==> config.mk <==
export PLATFORM = asap7
export DESIGN_NAME = serial_bus_responder
export DESIGN_NICKNAME = d
export VERILOG_FILES = /design/src/rtl/serial_bus_responder.sv
export SDC_FILE = /design/constraint.sdc
export NUM_CORES = 1
export LEC_CHECK = 0
export ABC_AREA = 1
export BUFFER_PORTS_ARGS = -buffer_cell BUFx3_ASAP7_75t_R
export CAP_MARGIN = 10
export CORE_MARGIN = 2.5
export CORE_UTILIZATION = 64
export CORNER = BC
export DETAILED_ROUTE_END_ITERATION = 10
export PLACE_DENSITY = 0.89
export RECOVER_POWER = 50
export SETUP_SLACK_MARGIN = 10.0
export SLEW_MARGIN = 20
export SYNTH_ARGS = -nofsm -noshare
export SYNTH_HDL_FRONTEND = slang
export SYNTH_SLANG_ARGS = --single-unit
==> constraint.sdc <==
# times in ps, capacitances in fF
create_clock -name clk -period 400 [get_ports clk]
set_input_delay 40 -clock clk [delete_from_list [all_inputs] [get_ports clk]]
set_output_delay 40 -clock clk [all_outputs]
set_load 1 [all_outputs]
==> src/rtl/serial_bus_responder.sv <==
// serial_bus_responder
//   Far end of the single-wire serial bus link. Decodes 13-bit frames
//   (0,1,F,D[7:0],0,0, MSB first) from serialin, collects data bytes into a
//   32-bit accumulator, and on a command frame executes one read or write on
//   the local register bus. It then shifts a three-frame reply (read data hi,
//   read data lo, status) back out on serialout.
//
// Ports
//   clk        system clock
//   rst_n      synchronous active-low reset
//   serialin   serial command stream from the initiator
//   serialout  serial reply stream to the initiator
//   wr         one-cycle bus write strobe
//   addr       bus address (holds until the next command executes)
//   wrdata     bus write data (holds until the next command executes)
//   rddata     bus read data, combinational function of addr
//   rdcount    completed reads
//   wrcount    completed writes
//   bytecount  frames received
//   errcount   unrecognised command bytes
module serial_bus_responder #(
  parameter logic [7:0] CMD_WRITE = 8'h01,
  parameter logic [7:0] CMD_READ  = 8'h00
) (
  input  logic        clk,
  input  logic        rst_n,
  input  logic        serialin,
  output logic        serialout,
  output logic        wr,
  output logic [15:0] addr,
  output logic [15:0] wrdata,
  input  logic [15:0] rddata,
  output logic [15:0] rdcount,
  output logic [15:0] wrcount,
  output logic [15:0] bytecount,
  output logic [15:0] errcount
);

  typedef enum logic [1:0] {IDLE, EXEC, CAPTURE, REPLY} state_t;

  state_t      state_q, state_d;
  logic        sin_q, sin_d;
  logic [11:0] sr_q, sr_d;
  logic [31:0] acc_q, acc_d;
  logic [7:0]  cmd_q, cmd_d;
  logic        pend_q, pend_d;
  logic [7:0]  pend_cmd_q, pend_cmd_d;
  logic [37:0] shift_q, shift_d;
  logic [5:0]  bitcnt_q, bitcnt_d;
  logic        serialout_q, serialout_d;
  logic        wr_q, wr_d;
  logic [15:0] addr_q, addr_d;
  logic [15:0] wrdata_q, wrdata_d;
  logic [15:0] rdcount_q, rdcount_d;
  logic [15:0] wrcount_q, wrcount_d;
  logic [15:0] bytecount_q, bytecount_d;
  logic [15:0] errcount_q, errcount_d;

  logic        frame_det, cmd_det, data_det;
  logic [7:0]  frame_byte;
  logic        exec_go;
  logic [7:0]  exec_cmd;
  logic [15:0] rd_lat;
  logic [7:0]  status;
  logic [38:0] reply;

  // Three reply frames: read data hi, read data lo, then the flagged status frame.
  function automatic logic [38:0] build_reply(input logic [15:0] rd, input logic [7:0] st);
    return {3'b010, rd[15:8], 2'b00, 3'b010, rd[7:0], 2'b00, 3'b011, st, 2'b00};
  endfunction

  always_comb begin
    state_d     = state_q;
    sin_d       = serialin;
    acc_d       = acc_q;
    cmd_d       = cmd_q;
    pend_d      = pend_q;
    pend_cmd_d  = pend_cmd_q;
    shift_d     = shift_q;
    bitcnt_d    = bitcnt_q;
    serialout_d = 1'b0;
    wr_d        = 1'b0;
    addr_d      = addr_q;
    wrdata_d    = wrdata_q;
    rdcount_d   = rdcount_q;
    wrcount_d   = wrcount_q;
    errcount_d  = errcount_q;
    exec_go     = 1'b0;
    exec_cmd    = 8'h00;
    rd_lat      = 16'h0000;
    status      = 8'h00;
    reply       = 39'd0;

    // Receive stage: the shifter holds 1,F,D[7:0],0,0 once a full frame is in.
    frame_det   = sr_q[11] & (sr_q[1:0] == 2'b00);
    frame_byte  = sr_q[9:2];
    cmd_det     = frame_det & sr_q[10];
    data_det    = frame_det & ~sr_q[10];
    sr_d        = frame_det ? 12'd0 : {sr_q[10:0], sin_q};
    bytecount_d = bytecount_q + 16'(frame_det);

    // Control stage
    unique case (state_q)
      IDLE: begin
        if (cmd_det) begin
          exec_go  = 1'b1;
          exec_cmd = frame_byte;
        end
      end
      EXEC: begin
        // A command landing here is parked and run straight after CAPTURE.
        if (cmd_det) begin
          pend_d     = 1'b1;
          pend_cmd_d = frame_byte;
        end
        state_d = CAPTURE;
      end
      CAPTURE: begin
        rd_lat = (cmd_q == CMD_READ) ? rddata : 16'h0000;
        status = {(cmd_q != CMD_WRITE) && (cmd_q != CMD_READ), 5'b00000,
                  cmd_q == CMD_WRITE, 1'b1};
        reply  = build_reply(rd_lat, status);
        if (cmd_det) begin
          exec_go  = 1'b1;
          exec_cmd = frame_byte;
        end else if (pend_q) begin
          exec_go  = 1'b1;
          exec_cmd = pend_cmd_q;
          pend_d   = 1'b0;
        end else begin
          // First bit goes straight to the line; the rest wait in the shifter.
          serialout_d = reply[38];
          shift_d     = reply[37:0];
          bitcnt_d    = 6'd0;
          state_d     = REPLY;
        end
      end
      REPLY: begin
        if (cmd_det) begin
          exec_go  = 1'b1;
          exec_cmd = frame_byte;
        end else if (bitcnt_q == 6'd38) begin
          state_d = IDLE;
        end else begin
          serialout_d = shift_q[37];
          shift_d     = {shift_q[36:0], 1'b0};
          bitcnt_d    = bitcnt_q + 6'd1;
        end
      end
      default: state_d = IDLE;
    endcase

    // Execute stage: bus fields are latched on entry so they are valid during EXEC.
    if (exec_go) begin
      state_d     = EXEC;
      serialout_d = 1'b0;
      cmd_d       = exec_cmd;
      addr_d      = acc_q[15:0];
      wrdata_d    = acc_q[31:16];
      acc_d       = 32'd0;
      if (exec_cmd == CMD_WRITE) begin
        wr_d      = 1'b1;
        wrcount_d = wrcount_q + 16'd1;
      end else if (exec_cmd == CMD_READ) begin
        rdcount_d = rdcount_q + 16'd1;
      end else begin
        errcount_d = errcount_q + 16'd1;
      end
    end

    if (data_det) begin
      acc_d = {acc_d[23:0], frame_byte};
    end
  end

  always_ff @(posedge clk) begin
    if (!rst_n) begin
      state_q     <= IDLE;
      sin_q       <= 1'b0;
      sr_q        <= 12'd0;
      acc_q       <= 32'd0;
      cmd_q       <= 8'h00;
      pend_q      <= 1'b0;
      pend_cmd_q  <= 8'h00;
      shift_q     <= 38'd0;
      bitcnt_q    <= 6'd0;
      serialout_q <= 1'b0;
      wr_q        <= 1'b0;
      addr_q      <= 16'h0000;
      wrdata_q    <= 16'h0000;
      rdcount_q   <= 16'h0000;
      wrcount_q   <= 16'h0000;
      bytecount_q <= 16'h0000;
      errcount_q  <= 16'h0000;
    end else begin
      state_q     <= state_d;
      sin_q       <= sin_d;
      sr_q        <= sr_d;
      acc_q       <= acc_d;
      cmd_q       <= cmd_d;
      pend_q      <= pend_d;
      pend_cmd_q  <= pend_cmd_d;
      shift_q     <= shift_d;
      bitcnt_q    <= bitcnt_d;
      serialout_q <= serialout_d;
      wr_q        <= wr_d;
      addr_q      <= addr_d;
      wrdata_q    <= wrdata_d;
      rdcount_q   <= rdcount_d;
      wrcount_q   <= wrcount_d;
      bytecount_q <= bytecount_d;
      errcount_q  <= errcount_d;
    end
  end

  assign serialout = serialout_q;
  assign wr        = wr_q;
  assign addr      = addr_q;
  assign wrdata    = wrdata_q;
  assign rdcount   = rdcount_q;
  assign wrcount   = wrcount_q;
  assign bytecount = bytecount_q;
  assign errcount  = errcount_q;

endmodule
[After elaboration in Yosys (flattened, before gate mapping)]
Index checks and enable logic that the tools add are counted.
Word-level totals
  logic and storage cells: 104
  output and inout port bits: 98
  bits of input ports: 19
  bits in registers: 206
Cells by class
  bitwise logic cells: 8
  reductions and logical operators: 24
  $add $sub $neg: 5
  mux-type cells: 31
  equal/unequal tests: 17
Operator list (number)
  two-way mux 38 bit: 4
  one-hot mux 38 bit (2 select lines): 1
  two-way mux 32 bit: 2
  adder 16 x 1 -> 16 bit, second input constant: 3
  two-way mux 6 bit: 4
  two-way mux 8 bit: 3
  adder 16 x 1 -> 16 bit: 1
  == test 8 x 1 -> 1 bit, second input constant: 2
  logical NOT 8 bit: 2
  two-way mux 16 bit: 1
  one-hot mux 8 bit (2 select lines): 1
  AND reduction 5 bit: 3
  inequality test 2 bit, second input constant: 6
  inequality test 3 bit, second input constant: 4
  one-hot mux 6 bit (2 select lines): 1
  AND reduction 3 bit: 3
  two-way mux 2 bit: 4
  inequality test 8 x 1 -> 1 bit, second input constant: 1
  nonzero test 8 bit: 1
  two-way mux 1 bit: 7
  adder 6 x 1 -> 6 bit, second input constant: 1
  == test 6 bit, second input constant: 1
  one-hot mux 2 bit (3 select lines): 1
  AND reduction 2 bit: 3
  other kinds (12): 25

[Longest topological paths before layout]
  depth after elaboration: 8
  mapped depth: 14
  gate-level depth less buffers: 12

[Worst setup path before layout]
OpenSTA, ideal clock, no wires.
  path kind: reg2reg
  from: register sr_q[0]
  to: register wrcount_q[1], in the netlist wrcount[1]
  required time: 385.0 ps
  buffers on the path: 1
  path slack: 134.9 ps
  cell stages (with the launch flop): 12
  arrival time: 250.0 ps
  library setup time: 15.0 ps
  clock period less this slack: 265.1 ps
  cells stage by stage: DFFHQNx1 NAND2x2 NOR2x2 NAND2x2 NOR2x1 NOR2x1 NOR2x1 NAND2x2 NOR2x1 BUFx3 AOI21x1 OA21x2
Between the ends
  word-level cells in the longest chain between the ends: 7
  elaborated cells on any way between the ends: 11
  classes of those cells: eq/ne: 1; mux: 6; bitwise: 2; reduce/logical: 2
Ends and longest elaborated chain
  from (decl): line 43  | logic [11:0] sr_q, sr_d;
  from (signal assigned): line 198  | sr_q <= sr_d;
  logical NOT 2 bit *: line 95  | frame_det = sr_q[11] & (sr_q[1:0] == 2'b00);
  AND 1 bit *: line 95
  AND 1 bit *: line 97  | cmd_det = frame_det & sr_q[10];
  two-way mux 8 bit, on equally long branches: line 123, 105, 139
  one-hot mux 8 bit (2 select lines): line 103  | unique case (state_q)
  == test 8 x 1 -> 1 bit: line 161  | if (exec_cmd == CMD_WRITE) begin
  AND reduction 2 bit (no source line) *
  to (signal assigned): line 210  | wrcount_q <= wrcount_d;
  to (decl): line 55  | logic [15:0] wrcount_q, wrcount_d;
Mark *: on every way between the ends. The rest lies on a longest branch, timed or not.
A chain may end at the register's enable or synchronous reset.

[Worst setup path in the final report]
  from: register sr_q[10]
  to: register wrcount_q[10], in the netlist wrcount[10]
Between the ends
  word-level cells in the longest chain between the ends: 5
  elaborated cells on any way between the ends: 9
  classes of those cells: eq/ne: 1; mux: 6; bitwise: 1; reduce/logical: 1
Ends and longest elaborated chain (line)
  AND 1 bit *: 97
  two-way mux 8 bit, on equally long branches: 123, 105, 139
  one-hot mux 8 bit (2 select lines): 103
  == test 8 x 1 -> 1 bit: 161
  AND reduction 2 bit (no source line) *
Marked as above.

==> impl_metrics.ini <==
[worst_setup_path]
worst_r2r_endpoint = wrcount[10]
critPathKind = register to register
startpoint_type_of_the_worst_setup_path = register
timing.reg2reg.setup_slack_ps = 60
critPathCaptureType = register
crit_fanout = 18
crit_required_ps = 458
timing.critical_path.arrival_ps = 397
timing.rr.start = sr_q[10]
reg2reg_depth = 9

[die]
starting_utilization_of_the_core_area = 0.6596
fp.dieW_um = 20.24
die_height_um = 20.24
die-area_sq_um = 409.6
rows = 55
floorplan.io_pins = 117
core_sq_um = 225.3

[clock_network]
clock_slew_at_reported_path_ffs_ps = 13
clk_root_buffer_cell = BUFx4_ASAP7_75t_R
cts_made_buffers = 23
cts_buffer_depth = 3
worstSkewPairLatency_ps = 71
cts_tree = built
h-tree-depth = 1
cts_sinks = 204

[pwr]
power_density_nw_per_um2 = 8748
cellLeakagePower_nw = 105.2
max-vdd-ir-drop_v = 0.004328

[finish]
nNetsFinal = 1307
final_cell_count_no_fill = 1414
drive_gt1_frac = 0.2554
synthToLayoutAreaGrowth_pct = 9.633
nFillCells = 1178
diode_insertion_count_for_antenna_repair = 0

[routing]
routed_wirelength_mm = 2.709
postRouteAntennaNets = 0
detailedRoute.firstIterationViolations = 206
drc_errors = 0
vias = 9834
wl_per_cell_um = 1.916
avgViaCountPerCell = 6.955
detailedRoute.firstPassIterationCount = 4

[placement]
gpl.final_weighted_congestion = 0.5438
placed_cells = 1366
final_hpwl_from_detailed_placement_mm = 1.943
place_ws_ps = 61.26
io_buffers = 116

[sta]
finish_stage_setup_viols = 0
fmax_mhz = 2944
worst_slew_margin = 0.4417
setup_total_negative_slack_ps = 0
layout_setup_ws_ps = 60.30
layout_worst_path_cycle_share = 0.8493
worst_pin_slew_ps = 178.7
layout_min_cycle_time_ps = 339.7
timing_max_transition_violations_final = 0
finalHoldViolations = 0
finClkSkew_ps = 5.171
rsz0062_at_grt = false

[hold_path]
hold_path_end = shift_q[18]
hp-start = rddata[3]
min_delay_path_depth = 5
min-delay-path-class = primary input to register

[grt]
maximum_number_of_pins_on_one_net_before_global_route_repair = 51
grt_first_pass_wirelength_mm = 4.385
number_of_global_route_vias_before_repair = 9171
grt.overflow.total = 0
grt_usage = 0.07851

[synthesis]
avgSynthCellArea_sq_um = 0.1249
share_of_synthesized_area_occupied_by_flip_flops_and_latches = 0.4002
ys_ff_latch = 204
synth-main-ff-cell = DFFHQNx1_ASAP7_75t_R
yosysWarningCount = 1
synthesis.instances = 1190
syn_nets = 1209
synth.lib_cells_used.distinct = 37
postSynth.asyncResetShare = 0
synthesis.area_sq_um = 148.6

[job]
timing.max_cap.violations = 0

[status]
outcome = finished, final reports clean
## repair_timing
| action | CTS | global route |
|---|---|---|
| endpoints found under the hold margin | 6 | 0 |
| hold buffers | 7 | 0 |
| resized for setup | 0 | 0 |
| setup endpoints to repair | 0 | 0 |
| setup buffers | 0 | 0 |
## through the flow
step / hold WS (ps) / total power, mW / util / area, sq um
global route: 0.2670 / 1.455 / 0.7231 / 162.9
CTS: 1.855 / 1.429 / 0.7304 / 164.6
finish: 4.104 / 1.426 / 0.7231 / 162.9
detailed placement: 33.75 / 0.8273 / 0.7025 / 158.3
global placement: 33.46 / 0.8272 / 0.7015 / 158.1
floorplan: 32.74 / 0.8208 / - / 148.6
## critical path, stage by stage, from the launching register on
cell                  delay, ps
DFFHQNx1_ASAP7_75t_R         62
NOR3x2_ASAP7_75t_R           47
OAI21x1_ASAP7_75t_R          30
INVx3_ASAP7_75t_R            23
OAI21x1_ASAP7_75t_R          21
NAND2x2_ASAP7_75t_R          21
NOR2x1_ASAP7_75t_R           56
NAND2x1_ASAP7_75t_R          36
NAND2x1_ASAP7_75t_R          12
AOI21x1_ASAP7_75t_R          12
## area by class of cell
class / instances / area, sq um / area share
multi-input combinational: 703 / 74.33 / 0.4562
clock inverter: 1 / 0.07290 / 0.0004474
inverter: 222 / 9.827 / 0.06031
clock buffer: 40 / 5.701 / 0.03499
sequential: 204 / 59.49 / 0.3651
timing repair buffer: 134 / 10.32 / 0.06335
tap: 110 / 3.208 / 0.01969
## registers in the layout, summed over array words and instances, names as in the netlist, 16 cells and up
register and cells:
shift_q 36, acc_q 32, addr 16, bytecount 16, errcount 16, rdcount 16
wrcount 16, wrdata 16
## layer usage
layer  vias up  routed length [um]  track usage
M1        3995                   -            -
M2        5278                1005       0.1693
M3         456                1399       0.1713
M4         105                 245      0.02573
M5           0                  58      0.01106
M6           0                   0            0
M7           -                   0            0
## synthesized netlist by cell type, types with 3 or more instances
cell type / count / area (sq um)
AND2x2_ASAP7_75t_R: 62 / 5.424
AND3x1_ASAP7_75t_R: 59 / 5.161
AND4x1_ASAP7_75t_R: 14 / 1.429
AO21x1_ASAP7_75t_R: 77 / 6.736
AO22x1_ASAP7_75t_R: 34 / 4.461
AO32x1_ASAP7_75t_R: 6 / 0.6998
AOI21x1_ASAP7_75t_R: 72 / 8.398
AOI221x1_ASAP7_75t_R: 4 / 0.8165
AOI22x1_ASAP7_75t_R: 4 / 0.5832
BUFx2_ASAP7_75t_R: 50 / 3.645
BUFx3_ASAP7_75t_R: 8 / 0.6998
DFFHQNx1_ASAP7_75t_R: 204 / 59.49
INVx1_ASAP7_75t_R: 217 / 9.492
INVx2_ASAP7_75t_R: 3 / 0.1750
NAND2x1_ASAP7_75t_R: 97 / 8.486
NAND2x2_ASAP7_75t_R: 16 / 2.333
NAND3x1_ASAP7_75t_R: 26 / 4.170
NOR2x1_ASAP7_75t_R: 92 / 8.048
NOR2x2_ASAP7_75t_R: 4 / 0.5832
NOR3x1_ASAP7_75t_R: 5 / 0.8019
OA211x2_ASAP7_75t_R: 10 / 1.166
OA21x2_ASAP7_75t_R: 27 / 2.756
OAI21x1_ASAP7_75t_R: 41 / 4.782
OR4x1_ASAP7_75t_R: 13 / 1.327
XOR2x2_ASAP7_75t_R: 33 / 5.293
## report_power, final
group	switching (mW)	total, mW	internal [mW]	leakage, nW
registers	0.000679	0.771	0.770	33.7
logic	0.0205	0.0331	0.0125	66.7
clock network	0.271	0.621	0.350	4.79
## worst max path at each step
stage,end,depth (start not counted),slack (ps),from
CTS,wrcount[10],9,60,sr_q[10]
finish,wrcount[10],9,60,sr_q[10]
floorplan,wrcount[1],11,135,sr_q[0]
detailed placement,wrcount[11],9,61,sr_q[10]
global route,wrcount[10],9,41,sr_q[10]
global placement,wrcount[11],9,67,sr_q[10]
## cells in the final DEF (no fill, tap or decap), types with 5 or more instances in the layout
cell,netlist,routed
INVx1_ASAP7_75t_R,217,217
OA211x2_ASAP7_75t_R,10,10
OAI21x1_ASAP7_75t_R,41,41
BUFx8_ASAP7_75t_R,0,20
NOR3x1_ASAP7_75t_R,5,5
XOR2x2_ASAP7_75t_R,33,33
OA21x2_ASAP7_75t_R,27,27
NAND2x1_ASAP7_75t_R,97,98
AND4x1_ASAP7_75t_R,14,14
AO21x1_ASAP7_75t_R,77,77
DFFHQNx1_ASAP7_75t_R,204,204
AO32x1_ASAP7_75t_R,6,6
NAND3x1_ASAP7_75t_R,26,26
NAND2x2_ASAP7_75t_R,16,15
BUFx2_ASAP7_75t_R,50,120
AND3x1_ASAP7_75t_R,59,59
BUFx3_ASAP7_75t_R,8,22
AOI21x1_ASAP7_75t_R,72,72
OR4x1_ASAP7_75t_R,13,13
NOR2x1_ASAP7_75t_R,92,93
AND2x2_ASAP7_75t_R,62,62
AO22x1_ASAP7_75t_R,34,34
## kinds of logic after synthesis
family                 synth area share
flip-flops                       0.4002
buffers and inverters           0.09888
AO/OA/AOI/OAI                    0.2065
XOR/XNOR                        0.03561
AND/OR/NAND/NOR                  0.2588
No activity file was read; power rests on OpenSTA's default activity.
